The PDK used here is ASAP7 with modified .lib files: the timing, capacitance and power values were changed, while the .lef, .gds and wire RC files are unchanged. All results below are for the modified .lib, and differ from what the original PDK gives.

<file path="config.mk">
export PLATFORM = asap7
export DESIGN_NAME = alu_unit
export DESIGN_NICKNAME = d
export VERILOG_FILES = /design/src/rtl/alu_unit.sv
export SDC_FILE = /design/constraint.sdc
export NUM_CORES = 1
export LEC_CHECK = 0
export BC_NLDM_LIB_FILES = /design/modified/asap7sc7p5t_AO_RVT_FF_nldm_211120.lib /design/modified/asap7sc7p5t_INVBUF_RVT_FF_nldm_220122.lib /design/modified/asap7sc7p5t_OA_RVT_FF_nldm_211120.lib /design/modified/asap7sc7p5t_SIMPLE_RVT_FF_nldm_211120.lib /design/modified/asap7sc7p5t_SEQ_RVT_FF_nldm_220123.lib
export BUFFER_PORTS_ARGS = -buffer_cell BUFx2_ASAP7_75t_R
export CAP_MARGIN = 20
export CORE_MARGIN = 1.5
export CORE_UTILIZATION = 60
export CORNER = BC
export CTS_CLUSTER_DIAMETER = 5
export DETAILED_ROUTE_END_ITERATION = 10
export GPL_TIMING_DRIVEN = 0
export MAX_ROUTING_LAYER = M5
export PLACE_DENSITY = 0.81
export SLEW_MARGIN = 20
export SYNTH_ARGS = -nofsm -noshare
export SYNTH_HDL_FRONTEND = slang
export SYNTH_SLANG_ARGS = --single-unit
</file>
<file path="constraint.sdc">
# times in ps, capacitances in fF
create_clock -name clk -period 845 [get_ports clk]
set_input_delay 126.75 -clock clk [delete_from_list [all_inputs] [get_ports clk]]
set_output_delay 126.75 -clock clk [all_outputs]
set_load 3 [all_outputs]
</file>
<file path="src/rtl/alu_unit.sv">
// 16-bit registered ALU: ten opcodes, one cycle of latency, async active-low reset.
// Optional registered zero flag is enabled with the ALU_ZERO_FLAG_EN macro.
module alu_unit (
   input  logic        clk,
   input  logic        rst_n,
   input  logic [3:0]  aluop,
   input  logic [15:0] aluin1,
   input  logic [15:0] aluin2,
   output logic [15:0] aluout,
   output logic        err
`ifdef ALU_ZERO_FLAG_EN
   ,
   output logic        zero
`endif
);

   typedef enum logic [3:0] {
      OP_ADD    = 4'h0,
      OP_SUB    = 4'h1,
      OP_XOR    = 4'h2,
      OP_RED    = 4'h3,
      OP_SLL    = 4'h4,
      OP_SRA    = 4'h5,
      OP_ROR    = 4'h6,
      OP_PADDSB = 4'h7,
      OP_LLB    = 4'h8,
      OP_LHB    = 4'h9
   } alu_op_e;

   logic [15:0] aluout_d, aluout_q;
   logic        err_d, err_q;
   logic [3:0]  shamt;
   logic [9:0]  red_sum;
   logic [8:0]  lane_hi, lane_lo;

   // Returns {saturated, result} for a signed byte add clamped to [0x80, 0x7F].
   function automatic logic [8:0] sat_add8(input logic [7:0] a, input logic [7:0] b);
      logic [8:0] s;
      s = {a[7], a} + {b[7], b};
      if (s[8] != s[7])
         return {1'b1, (s[8] ? 8'h80 : 8'h7f)};
      return {1'b0, s[7:0]};
   endfunction

   always_comb begin
      aluout_d = '0;
      err_d    = 1'b0;
      shamt    = aluin2[3:0];
      red_sum  = {2'b00, aluin1[15:8]} + {2'b00, aluin2[15:8]}
               + {2'b00, aluin1[7:0]}  + {2'b00, aluin2[7:0]};
      lane_hi  = sat_add8(aluin1[15:8], aluin2[15:8]);
      lane_lo  = sat_add8(aluin1[7:0], aluin2[7:0]);
      case (alu_op_e'(aluop))
         OP_ADD:    {err_d, aluout_d} = {1'b0, aluin1} + {1'b0, aluin2};
         // Bit 16 of the widened difference is the unsigned borrow.
         OP_SUB:    {err_d, aluout_d} = {1'b0, aluin1} - {1'b0, aluin2};
         OP_XOR:    aluout_d = aluin1 ^ aluin2;
         OP_RED:    aluout_d = {6'b0, red_sum};
         OP_SLL:    aluout_d = aluin1 << shamt;
         OP_SRA:    aluout_d = $signed(aluin1) >>> shamt;
         // A shift by 16 in a 16-bit context yields 0, so amount 0 returns A.
         OP_ROR:    aluout_d = (aluin1 >> shamt) | (aluin1 << (5'd16 - {1'b0, shamt}));
         OP_PADDSB: begin
            aluout_d = {lane_hi[7:0], lane_lo[7:0]};
            err_d    = lane_hi[8] | lane_lo[8];
         end
         OP_LLB:    aluout_d = {aluin1[15:8], aluin2[7:0]};
         OP_LHB:    aluout_d = {aluin2[7:0], aluin1[7:0]};
         default: begin
            aluout_d = '0;
            err_d    = 1'b1;
         end
      endcase
   end

   always_ff @(posedge clk or negedge rst_n) begin
      if (!rst_n) begin
         aluout_q <= '0;
         err_q    <= 1'b0;
      end else begin
         aluout_q <= aluout_d;
         err_q    <= err_d;
      end
   end

   assign aluout = aluout_q;
   assign err    = err_q;

`ifdef ALU_ZERO_FLAG_EN
   logic zero_d, zero_q;

   always_comb begin
      zero_d = (aluout_d == '0);
   end

   always_ff @(posedge clk or negedge rst_n) begin
      if (!rst_n) zero_q <= 1'b1;
      else        zero_q <= zero_d;
   end

   assign zero = zero_q;
`endif

endmodule

</file>
<file path="asap7_excerpts/config.mk">
# Excerpt of asap7/config.mk
# A value set with ?= is a default, which the design's own settings replace.
export DONT_USE_CELLS          = *x1p*_ASAP7* *xp*_ASAP7*
export DONT_USE_CELLS          += SDF* ICG*
export MIN_ROUTING_LAYER       ?= M2
export MIN_CLK_ROUTING_LAYER   ?= M4
export MAX_ROUTING_LAYER       ?= M7
</file>
<file path="asap7_excerpts/tech.lef">
# Excerpt of asap7/lef/asap7_tech_1x_201209.lef
LAYER M1
  TYPE ROUTING ;
  DIRECTION VERTICAL ;
  PITCH 0.036 ;
  WIDTH 0.018 ;
END M1
LAYER M2
  TYPE ROUTING ;
  DIRECTION HORIZONTAL ;
  WIDTH 0.018 ;
  PITCH 0.045 0.036 ;
END M2
LAYER M3
  TYPE ROUTING ;
  DIRECTION VERTICAL ;
  PITCH 0.036 ;
  WIDTH 0.018 ;
END M3
LAYER M4
  TYPE ROUTING ;
  DIRECTION HORIZONTAL ;
  PITCH 0.048 ;
  WIDTH 0.024 ;
END M4
LAYER M5
  TYPE ROUTING ;
  DIRECTION VERTICAL ;
  PITCH 0.048 ;
  WIDTH 0.024 ;
END M5
LAYER M6
  TYPE ROUTING ;
  DIRECTION HORIZONTAL ;
  PITCH 0.064 ;
  WIDTH 0.032 ;
END M6
LAYER M7
  TYPE ROUTING ;
  DIRECTION VERTICAL ;
  PITCH 0.064 ;
  WIDTH 0.032 ;
  TYPE ROUTING ;
  DIRECTION VERTICAL ;
END M7
# Excerpt of asap7/lef/asap7sc7p5t_28_R_1x_220121a.lef
SITE asap7sc7p5t
  CLASS CORE ;
  SIZE 0.054 BY 0.270 ;
END asap7sc7p5t
</file>
<file path="asap7_excerpts/setRC.tcl">
# Excerpt of asap7/setRC.tcl
# kohm/um and fF/um, for estimates until the routed wires are extracted.
set_layer_rc -layer M2 -resistance 4.62311E-02 -capacitance 1.84542E-01
set_layer_rc -layer M3 -resistance 3.63251E-02 -capacitance 1.53955E-01
set_layer_rc -layer M4 -resistance 2.03083E-02 -capacitance 1.89434E-01
set_layer_rc -layer M5 -resistance 1.93005E-02 -capacitance 1.71593E-01
set_layer_rc -layer M6 -resistance 1.18619E-02 -capacitance 1.76146E-01
set_layer_rc -layer M7 -resistance 1.25311E-02 -capacitance 1.47030E-01
set_wire_rc -signal -resistance 3.23151E-02 -capacitance 1.73323E-01
set_wire_rc -clock -resistance 5.13971E-02 -capacitance 1.44549E-01
</file>
<file path="asap7_excerpts/modified/cells.lib">
/* Modified .lib (not the original ASAP7 values) */
/* Excerpt of the modified library that the flow read. Cells: for some kinds of gate, the type with
   the most total area after synthesis. Some cells of the worst setup path after synthesis are
   included. Delay tables are given for some arcs of that path, cut to the rows and columns near its
   slews and loads. Where several tables fit an arc's edges, the slowest sets its delay; tables that
   set no delay on this path are left out. The other tables are samples, cut to their first index
   points. Units and nominal conditions, the same in each file, are given once. Other cells,
   attributes and tables are omitted. */
/* /design/modified/asap7sc7p5t_AO_RVT_FF_nldm_211120.lib (modified) */
library (asap7sc7p5t_AO_RVT_FF_nldm_211120) {
  delay_model : table_lookup;
  capacitive_load_unit (1,ff);
  leakage_power_unit : "1pW";
  time_unit : "1ps";
  voltage_unit : "1V";
  nom_voltage : 0.77;
  lu_table_template (delay_template_7x7_x1) {
    variable_1 : input_net_transition;
    variable_2 : total_output_net_capacitance;
  }
  power_lut_template (power_template_7x7_x1) {
    variable_1 : input_transition_time;
    variable_2 : total_output_net_capacitance;
  }
  cell (AO211x2_ASAP7_75t_R) {
    area : 0.23328;
    pin (Y) {
      direction : output;
      function : "(A1 * A2) + (B) + (C)";
      timing () {
        related_pin : "A2";
        timing_sense : positive_unate;
        timing_type : combinational;
        cell_rise (delay_template_7x7_x1) {
          index_1 ("5, 10");
          index_2 ("1.44, 2.88, 5.76");
          values ( \
            "23.3045, 26.4379, 31.6917", \
            "24.3876, 27.5293, 32.7868" \
          );
        }
      }
    }
    pin (A1) {
      direction : input;
      capacitance : 1.16888;
    }
    pin (A2) {
      direction : input;
      capacitance : 1.10762;
    }
    pin (B) {
      direction : input;
      capacitance : 1.05743;
    }
    pin (C) {
      direction : input;
      capacitance : 1.10456;
    }
  }
  cell (AO21x1_ASAP7_75t_R) {
    area : 0.08748;
    leakage_power () {
      value : 89.3965;
    }
    pin (Y) {
      direction : output;
      function : "(A1 * A2) + (B)";
      internal_power () {
        related_pin : "B";
        when : "(!A1 * !A2)";
        rise_power (power_template_7x7_x1) {
          index_1 ("5, 10");
          index_2 ("0.72, 1.44");
          values ( \
            "0.113352, 0.118685", \
            "0.10791, 0.112298" \
          );
        }
      }
    }
    pin (A1) {
      direction : input;
      capacitance : 0.725409;
    }
    pin (A2) {
      direction : input;
      capacitance : 0.741982;
    }
    pin (B) {
      direction : input;
      capacitance : 0.742322;
    }
  }
}
/* /design/modified/asap7sc7p5t_INVBUF_RVT_FF_nldm_220122.lib (modified) */
library (asap7sc7p5t_INVBUF_RVT_FF_nldm_211120) {
  lu_table_template (delay_template_7x7_x1) {
    variable_1 : input_net_transition;
    variable_2 : total_output_net_capacitance;
  }
  cell (BUFx2_ASAP7_75t_R) {
    area : 0.0729;
    leakage_power () {
      value : 138.296;
    }
    pin (Y) {
      direction : output;
      function : "A";
    }
    pin (A) {
      direction : input;
      capacitance : 0.473174;
    }
  }
  cell (BUFx3_ASAP7_75t_R) {
    area : 0.08748;
    pin (Y) {
      direction : output;
      function : "A";
      timing () {
        related_pin : "A";
        timing_sense : positive_unate;
        timing_type : combinational;
        cell_fall (delay_template_7x7_x1) {
          index_1 ("5, 10, 20");
          index_2 ("2.88, 5.76, 11.52, 23.04");
          values ( \
            "21.3678, 25.5783, 33.0147, 47.0828", \
            "23.8712, 28.0711, 35.5105, 49.5998", \
            "28.646, 32.8538, 40.313, 54.391" \
          );
        }
      }
    }
    pin (A) {
      direction : input;
      capacitance : 0.568681;
    }
  }
  cell (INVx1_ASAP7_75t_R) {
    area : 0.04374;
    leakage_power () {
      value : 36.8563;
    }
    pin (Y) {
      direction : output;
      function : "!A";
      timing () {
        related_pin : "A";
        timing_sense : negative_unate;
        timing_type : combinational;
        cell_rise (delay_template_7x7_x1) {
          index_1 ("10, 20, 40, 80");
          index_2 ("2.88, 5.76");
          values ( \
            "21.0223, 33.7136", \
            "26.8441, 39.5421", \
            "35.806, 51.1164", \
            "48.1979, 68.8095" \
          );
        }
      }
    }
    pin (A) {
      direction : input;
      capacitance : 0.540136;
    }
  }
}
/* /design/modified/asap7sc7p5t_OA_RVT_FF_nldm_211120.lib (modified) */
library (asap7sc7p5t_OA_RVT_FF_nldm_211120) {
  lu_table_template (delay_template_7x7_x1) {
    variable_1 : input_net_transition;
    variable_2 : total_output_net_capacitance;
  }
  cell (OA211x2_ASAP7_75t_R) {
    area : 0.11664;
    leakage_power () {
      value : 109.87;
    }
    pin (Y) {
      direction : output;
      function : "(A1 * B * C) + (A2 * B * C)";
      timing () {
        related_pin : "B";
        timing_sense : positive_unate;
        timing_type : combinational;
        when : "(A1 * A2 * C)";
        cell_fall (delay_template_7x7_x1) {
          index_1 ("5, 10, 20");
          index_2 ("1.44, 2.88");
          values ( \
            "42.9591, 47.7957", \
            "45.6196, 50.4506", \
            "50.8741, 55.712" \
          );
        }
      }
    }
    pin (A1) {
      direction : input;
      capacitance : 0.503284;
    }
    pin (A2) {
      direction : input;
      capacitance : 0.53049;
    }
    pin (B) {
      direction : input;
      capacitance : 0.406426;
    }
    pin (C) {
      direction : input;
      capacitance : 0.415953;
    }
  }
}
/* /design/modified/asap7sc7p5t_SIMPLE_RVT_FF_nldm_211120.lib (modified) */
library (asap7sc7p5t_SIMPLE_RVT_FF_nldm_250407) {
  lu_table_template (delay_template_7x7) {
    variable_1 : input_net_transition;
    variable_2 : total_output_net_capacitance;
  }
  power_lut_template (power_template_7x7) {
    variable_1 : input_transition_time;
    variable_2 : total_output_net_capacitance;
  }
  cell (AND2x2_ASAP7_75t_R) {
    area : 0.08748;
    cell_leakage_power : 101.442;
    leakage_power () {
      value : 101.442;
    }
    pin (Y) {
      direction : output;
      function : "(A * B)";
      timing () {
        related_pin : "B";
        timing_sense : positive_unate;
        timing_type : combinational;
        cell_fall (delay_template_7x7) {
          index_1 ("40, 80, 160");
          index_2 ("1.44, 2.88, 5.76");
          values ( \
            "39.6137, 43.5936, 50.209", \
            "51.0384, 55.3273, 62.2872", \
            "67.4265, 72.2504, 79.6387" \
          );
        }
      }
    }
    pin (A) {
      direction : input;
      capacitance : 0.503319;
    }
    pin (B) {
      direction : input;
      capacitance : 0.51354;
    }
  }
  cell (FAx1_ASAP7_75t_R) {
    area : 0.20412;
    cell_leakage_power : 167.244;
    leakage_power () {
      value : 167.244;
    }
    pin (CON) {
      direction : output;
      function : "(!A * !B) + (!A * !CI) + (!B * !CI)";
    }
    pin (SN) {
      direction : output;
      function : "(A * B * !CI) + (A * !B * CI) + (!A * B * CI) + (!A * !B * !CI)";
      timing () {
        related_pin : "CI";
        timing_sense : non_unate;
        timing_type : combinational;
        cell_fall (delay_template_7x7) {
          index_1 ("40, 80");
          index_2 ("2.88, 5.76");
          values ( \
            "77.6113, 121.18", \
            "91.2621, 136.448" \
          );
        }
      }
    }
    pin (A) {
      direction : input;
      capacitance : 2.00241;
    }
    pin (B) {
      direction : input;
      capacitance : 2.19714;
    }
    pin (CI) {
      direction : input;
      capacitance : 1.61826;
    }
  }
  cell (NAND2x1_ASAP7_75t_R) {
    area : 0.08748;
    cell_leakage_power : 65.7205;
    leakage_power () {
      value : 65.7205;
    }
    pin (Y) {
      direction : output;
      function : "(!A) + (!B)";
      timing () {
        related_pin : "A";
        timing_sense : negative_unate;
        timing_type : combinational;
        cell_rise (delay_template_7x7) {
          index_1 ("5, 10, 20");
          index_2 ("0.72, 1.44, 2.88");
          values ( \
            "11.7875, 14.8309, 20.7469", \
            "14.2788, 17.3405, 23.2967", \
            "18.6873, 22.3302, 28.5213" \
          );
        }
      }
    }
    pin (A) {
      direction : input;
      capacitance : 0.820025;
    }
    pin (B) {
      direction : input;
      capacitance : 0.821218;
    }
  }
  cell (NOR2x1_ASAP7_75t_R) {
    area : 0.08748;
    cell_leakage_power : 42.2031;
    leakage_power () {
      value : 42.2031;
    }
    pin (Y) {
      direction : output;
      function : "(!A * !B)";
      timing () {
        related_pin : "A";
        timing_sense : negative_unate;
        timing_type : combinational;
        cell_rise (delay_template_7x7) {
          index_1 ("5, 10");
          index_2 ("0.72, 1.44");
          values ( \
            "8.44325, 10.794", \
            "9.95984, 12.3856" \
          );
        }
      }
    }
    pin (A) {
      direction : input;
      capacitance : 1.15481;
    }
    pin (B) {
      direction : input;
      capacitance : 1.17044;
    }
  }
  cell (OR3x1_ASAP7_75t_R) {
    area : 0.08748;
    cell_leakage_power : 53.877;
    leakage_power () {
      value : 53.877;
    }
    pin (Y) {
      direction : output;
      function : "(A) + (B) + (C)";
      timing () {
        related_pin : "B";
        timing_sense : positive_unate;
        timing_type : combinational;
        cell_fall (delay_template_7x7) {
          index_1 ("10, 20");
          index_2 ("0.72, 1.44");
          values ( \
            "19.0583, 21.4626", \
            "21.1263, 23.5287" \
          );
        }
      }
    }
    pin (A) {
      direction : input;
      capacitance : 0.555641;
    }
    pin (B) {
      direction : input;
      capacitance : 0.521209;
    }
    pin (C) {
      direction : input;
      capacitance : 0.549328;
    }
  }
  cell (TIEHIx1_ASAP7_75t_R) {
    area : 0.04374;
    cell_leakage_power : 0.78701;
    leakage_power () {
      value : 0.78701;
    }
    pin (H) {
      direction : output;
      function : "1";
    }
  }
  cell (XNOR2x2_ASAP7_75t_R) {
    area : 0.16038;
    cell_leakage_power : 140.472;
    leakage_power () {
      value : 140.472;
    }
    pin (Y) {
      direction : output;
      function : "(A * B) + (!A * !B)";
      timing () {
        related_pin : "A";
        timing_sense : non_unate;
        timing_type : combinational;
        cell_rise (delay_template_7x7) {
          index_1 ("10, 20, 40");
          index_2 ("1.44, 2.88");
          values ( \
            "26.9256, 29.7211", \
            "29.4129, 32.2048", \
            "32.9924, 35.784" \
          );
        }
      }
      internal_power () {
        related_pin : "B";
        rise_power (power_template_7x7) {
          index_1 ("5, 10, 20");
          index_2 ("1.44, 2.88, 5.76");
          values ( \
            "1.29407, 1.31449, 1.33183", \
            "1.28171, 1.30091, 1.3193", \
            "1.27422, 1.2938, 1.31236" \
          );
        }
      }
    }
    pin (A) {
      direction : input;
      capacitance : 0.876614;
    }
    pin (B) {
      direction : input;
      capacitance : 0.821615;
    }
  }
}
/* /design/modified/asap7sc7p5t_SEQ_RVT_FF_nldm_220123.lib (modified) */
library (asap7sc7p5t_SEQ_RVT_FF_nldm_220123) {
  lu_table_template (delay_template_7x7) {
    variable_1 : input_net_transition;
    variable_2 : total_output_net_capacitance;
  }
  power_lut_template (passive_power_template_7x1) {
    variable_1 : input_transition_time;
  }
  cell (DFFASRHQNx1_ASAP7_75t_R) {
    area : 0.37908;
    leakage_power () {
      value : 169.697;
    }
    pin (QN) {
      direction : output;
      function : "IQN";
      timing () {
        related_pin : "CLK";
        timing_sense : non_unate;
        timing_type : rising_edge;
        cell_rise (delay_template_7x7) {
          index_1 ("5, 10");
          index_2 ("0.72, 1.44, 2.88");
          values ( \
            "42.8549, 46.9519, 53.7143", \
            "44.6124, 48.7212, 55.4867" \
          );
        }
      }
    }
    pin (CLK) {
      direction : input;
      capacitance : 0.392459;
      internal_power () {
        when : "(!D * !RESETN * !SETN * !QN)";
        rise_power (passive_power_template_7x1) {
          index_1 ("5, 10, 20");
          values ( \
            "0.24084, 0.237355, 0.23398" \
          );
        }
      }
    }
    pin (D) {
      direction : input;
      capacitance : 0.486275;
    }
    pin (RESETN) {
      direction : input;
      capacitance : 0.626269;
    }
    pin (SETN) {
      direction : input;
      capacitance : 0.908279;
    }
    ff (IQN,IQNN) {
      clear : "!SETN";
      clocked_on : "CLK";
      next_state : "!D";
      preset : "!RESETN";
    }
  }
}
</file>
(results with the modified .lib)
Word level (Yosys, flattened, before mapping)
Index checks and enable logic that the tools add are counted.
W data, S select, Z words.

word-level totals
  register bits after elaboration = 17
  bits in latches = 0
  bits in writable memories = 0
  ROM bits = 0
  output and inout port bits = 17
  memories = 0

cells by class
  add/subtract/negate cells = 8
  multiply operators = 0
  divide/modulo/power cells = 0
  order comparisons = 0
  eq/ne operators = 11
  shift-type cells = 4
  multiplexer cells = 10
  bitwise operators = 3
  reductions and logical operators = 2

operators by type and width
  kind                   number
  $pmux W16 S10          1
  $mux W9                4
  $add A8 B8 Y9          3
  $add A16 B16 Y17       1
  $sub A16 B16 Y17       1
  $eq A4 B3 Y1 const B   4
  $mux W8                2
  $or A16 B16 Y16        1
  $shl A16 B4 Y16        1
  $shl A16 B5 Y16        1
  $shr A16 B4 Y16        1
  $sshr A16 B4 Y16       1
  $xor A16 B16 Y16       1
  $add A10 B8 Y10        1
  $add A9 B8 Y10         1
  $eq A4 B2 Y1 const B   2
  $eq A4 B4 Y1 const B   2
  $reduce_or A7 Y1       1
  $sub A5 B4 Y5 const A  1
  $eq A4 B1 Y1 const B   1
  $logic_not A4 Y1       1
  $pmux W1 S4            1
  $mux W1                2
  $ne A1 B1 Y1           2
  $or A1 B1 Y1           1

Longest topological paths before layout
  depth in word-level cells = 6
  gate-level depth with buffers = 16

Worst setup path after synthesis
Ideal clock, no wire load.

  path kind = input port to flip-flop
  start point = input aluin2[3]
  end point = register aluout_q[8] (netlist: aluout[8])
  setup time = 17.2 ps
  arrival = 674.5 ps
  path slack = 153.3 ps
  cell stages on the path = 14
  buffers on the path = 3
  cells stage by stage = BUFx3 -> INVx1 -> BUFx2 -> BUFx2 -> FAx1 -> FAx1 -> AND2x2 -> OR3x1 -> AO222x2 -> OA211x2 -> MAJx2 -> MAJx2 -> XNOR2x2 -> AO211x2

on the way
  word-level cells in the longest chain between the ends = 4
  elaborated cells on any way between the ends = 10

RTL lines
  what                    RTL line  source
  start: declaration      8         input logic [15:0] aluin2,
  $sub A5 B4 Y5           62        OP_ROR: aluout_d = (aluin1 >> shamt) | (aluin1 << (5'd16 - {1'b0, shamt}));
  $shl A16 B5 Y16         62
  $or A16 B16 Y16         62
  $pmux W16 S10 *         53        case (alu_op_e'(aluop))
  via aluout_d[8]         30        logic [15:0] aluout_d, aluout_q;
  end signal: assignment  81        aluout_q <= aluout_d;
  end: declaration        30

The timed path passes the listed nets; every way through them passes the cells marked *.

Worst setup path in the final report
Same ends and word-level chain as after synthesis.

Use of the excerpt's cells after synthesis
cells by type
  library cell                   number  area of all instances (µm²)
  AO21x1                         89      7.786
  DFFASRHQNx1                    17      6.444
  XNOR2x2                        40      6.415
  OA211x2                        50      5.832
  BUFx2                          64      4.666
  FAx1                           22      4.491
  AND2x2                         49      4.287
  NAND2x1                        44      3.849
  INVx1                          75      3.280
  OR3x1                          30      2.624
  AO211x2                        10      2.333
  NOR2x1                         26      2.274
  BUFx3                          13      1.137
  TIEHIx1                        1       0.044
  types not in the excerpt (30)  313     39.220
  total                          843     94.683

Slew, load and delay along the worst setup path after synthesis
Ideal clock, no wire load.

start of the path
  path kind = input port to flip-flop
  input arrival = 126.8 ps

arc by arc
  library cell  timing arc  transitions  input slew (ps)  fanout  output load (fF)  cell delay (ps)  arrival at the output (ps)
  BUFx3         A->Y        fall->fall   0.0              10      7.24              25.0             151.7
  INVx1         A->Y        fall->rise   23.4             6       3.32              30.4             182.1
  BUFx2         A->Y        rise->rise   41.0             10      7.37              45.9             228.0
  BUFx2         A->Y        rise->rise   39.3             10      9.35              49.7             277.7
  FAx1          CI->CON     rise->fall   48.1             1       2.20              34.6             312.3
  FAx1          CON->SN     fall->rise   49.7             1       1.62              28.5             340.9
  FAx1          CI->SN      rise->fall   58.7             4       2.93              84.7             425.6
  AND2x2        B->Y        fall->fall   66.1             3       1.67              47.7             473.3
  OR3x1         B->Y        fall->fall   16.4             1       0.66              20.2             493.5
  AO222x2       B2->Y       fall->fall   8.8              1       0.40              33.4             526.8
  OA211x2       B->Y        fall->fall   9.8              2       1.93              47.2             574.0
  MAJx2         C->Y        fall->fall   21.2             1       1.06              27.6             601.6
  MAJx2         C->Y        fall->fall   11.0             1       0.88              24.3             625.9
  XNOR2x2       A->Y        fall->rise   10.2             1       1.10              26.3             652.2
  AO211x2       A2->Y       rise->rise   9.7              1       0.49              22.3             674.5

at the end point
  arrival = 674.5 ps
  required time = 827.8 ps
  path slack = 153.3 ps

(results with the modified .lib)
==> run summary <==
CP startpoint kind -> input pin
Sequential share of the synthesized area -> 6.81%
WP data required -> 888 ps
Placed cell area -> 101 um2
Max Buffers Root-to-Sink -> 2
Drt initial violations -> 285
Initial core utilization -> 60.9%
Design Area, Final -> 102 um2
Async S/R FF share, synth -> 100%
Pwr per Cell Area -> 2800 nW/um2
Setup TNS Final -> 0 ps
DP Worst Slack -> 52.9 ps
DR WL/cell -> 2.94 um
TritonCTS Buffers -> 3
Placer Congestion -> 0.750
Data arrival, critical path -> 787 ps
Post-Syn Area -> 94.7 um2
Final HPWL DP -> 2400 um
Maximum VDD drop -> 0.658 mV
CP Class -> in2reg
DRC errors left -> 0
Final core utilization -> 65.5%
CP max FO -> 10
Final WS setup -> 102 ps
Overflow after GRT -> 0
Share of layout cells above drive strength 1 -> 45.0%
Core area -> 156 um2
Clock sinks -> 17
Antenna cell count -> 0
Seq cells post-synth -> 17
PortBufs -> 46
Post-layout minimum cycle time -> 743 ps
Total Wirelength -> 2940 um
Tcrit/Tclk final -> 88.0%
Largest area contributor in the netlist -> AO21x1
CTS root buf -> BUFx4
Num rows -> 46
# setup viols final -> 0
Worst-path clk slew -> 19 ps
Filler cells -> 942
Yosys warning count -> 1
Total I/O pin count -> 55
Tot GR Track Use -> 18.2%
First-pass GRT wire length -> 4310 um
Yosys cell types -> 44
Slew Limit Fails -> 0
Slew @ Worst Pin -> 126 ps
DIE AREA -> 242 um2
Storage element area -> 6.44 um2
Synth Flop Type -> DFFASRHQNx1
Rel. slew slack -> 60.6%
DRT antenna net count -> 0
HP Class -> in2async
Die X -> 15.6 um
Vias in the first global route -> 7,763
Final net count -> 970
Fmax -> 1.35 GHz
Area growth, synth to finish -> 7.68%
Top post-synthesis cells by area -> AO21x1 8.2%, DFFASRHQNx1 6.8%, XNOR2x2 6.8%
Die H -> 15.6 um
Total number of vias -> 9,002
P_leak -> 70.4 nW
Via/cell ratio -> 8.99
Worst setup EP type -> flop
# Post-CTS Setup Buffers -> 0
Area of the multi-input gates -> 78.4 um2
CTS tree -> done
Status -> completed
Critical Path Source -> aluin2[3]
Max_cap viols -> 0
Unrepaired setup endpoints after global routing -> false
Post-Syn Instances -> 843
Syn Area/Cell -> 0.112 um2
CTS resizes -> 0
Largest net degree at the start of global routing -> 18
Yosys top cell area share -> 8.22%
CTS H-Tree Depth -> 1
Hold Buf Count CTS -> 0
Fin. Hold Viols -> 0
Hold_ws -> 76.0 ps
TritonRoute pass-1 iters -> 4
worst paths after layout:
kind	endpoint	slack, ps
max in group asynchronous	aluout[15]	755
hold / removal	aluout[4]	76
min in group clk	aluout[1]	121
setup / recovery	aluout[8]	102
flip-flops by register name, indices dropped and copies added, names as in the netlist:
name	cells
aluout	16
err	1
layout make-up:
cell class	count	area share, %
multi-input cells	666	76.8
flip-flops and latches	17	6.32
plain buffers	81	6.26
inverters	78	3.39
repair buffers	46	3.29
well taps	92	2.63
tie cells	17	0.729
clock buffers	4	0.529
synth_stat cells, drive strengths merged, types with 21 or more instances:
library cell / instances
NOR2: 27
MAJ: 27
INV: 78
BUF: 81
AO221: 26
FA: 22
AND2: 49
AND3: 24
OR3: 30
AO21: 89
AOI21: 21
NAND2: 47
OA211: 50
XNOR2: 40
OA21: 39
placed cells by master (no fill, tap or decap), drive strengths merged, types with 8 or more instances in the layout:
| cell | instances |
|---|---|
| AND2 | 49 |
| AND3 | 24 |
| AND4 | 12 |
| AO21 | 89 |
| AO211 | 10 |
| AO22 | 11 |
| AO221 | 26 |
| AO222 | 8 |
| AO32 | 11 |
| AOI21 | 21 |
| AOI211 | 15 |
| BUF | 131 |
| DFFASRHQN | 17 |
| FA | 22 |
| INV | 78 |
| MAJ | 27 |
| NAND2 | 47 |
| NOR2 | 27 |
| OA21 | 39 |
| OA211 | 50 |
| OAI21 | 16 |
| OR2 | 20 |
| OR3 | 30 |
| OR4 | 15 |
| TIEHI | 17 |
| XNOR2 | 40 |
| XOR2 | 20 |
critical path: stages:
cell and delay, ps:
BUFx2 22, BUFx3 37, INVx1 46, BUFx2 56, BUFx2 59, FAx1 74, FAx1 94, AND2x2 54
OR3x1 21, AO222x2 34, OA211x2 48, MAJx2 29, MAJx2 25, XNOR2x2 28, AO211x2 23
logic make-up (layout without fill, tap and decap cells):
| family | after synthesis | count (layout) | share of synthesized area, % |
|---|---|---|---|
| AOI/OAI and AO/OA | 317 | 317 | 40.5 |
| and+or+nand+nor | 240 | 240 | 23.6 |
| buffers and inverters | 159 | 209 | 10.4 |
| xor gates and xnor gates | 60 | 60 | 10.2 |
| adders and majority gates | 49 | 49 | 8.48 |
| DFF | 17 | 17 | 6.81 |
| other | 1 | 17 | 0.0462 |
routing by layer:
layer	track usage (%)	wire (um)	vias to the layer above
M5	2.72	104	0
M4	4.25	550	117
M1	-	-	3140
M6	-	0	0
M7	-	0	-
M3	28.2	1360	1045
M2	32.6	927	4700
report_power, final:
| part | internal (mW) | switching (mW) | total [mW] |
|---|---|---|---|
| clock network | 0.0150 | 0.00740 | 0.0224 |
| registers | 0.0215 | 0.00113 | 0.0226 |
| logic | 0.115 | 0.126 | 0.241 |
per-stage QoR:
| step | power [mW] | cells |
|---|---|---|
| CTS | 0.282 | 1001 |
| global route | 0.294 | 1001 |
| detailed placement | 0.260 | 997 |
| global placement | 0.258 | 997 |
| floorplan | 0.222 | 859 |
| finish | 0.286 | 1001 |
Power figures use the tool's default switching activity.
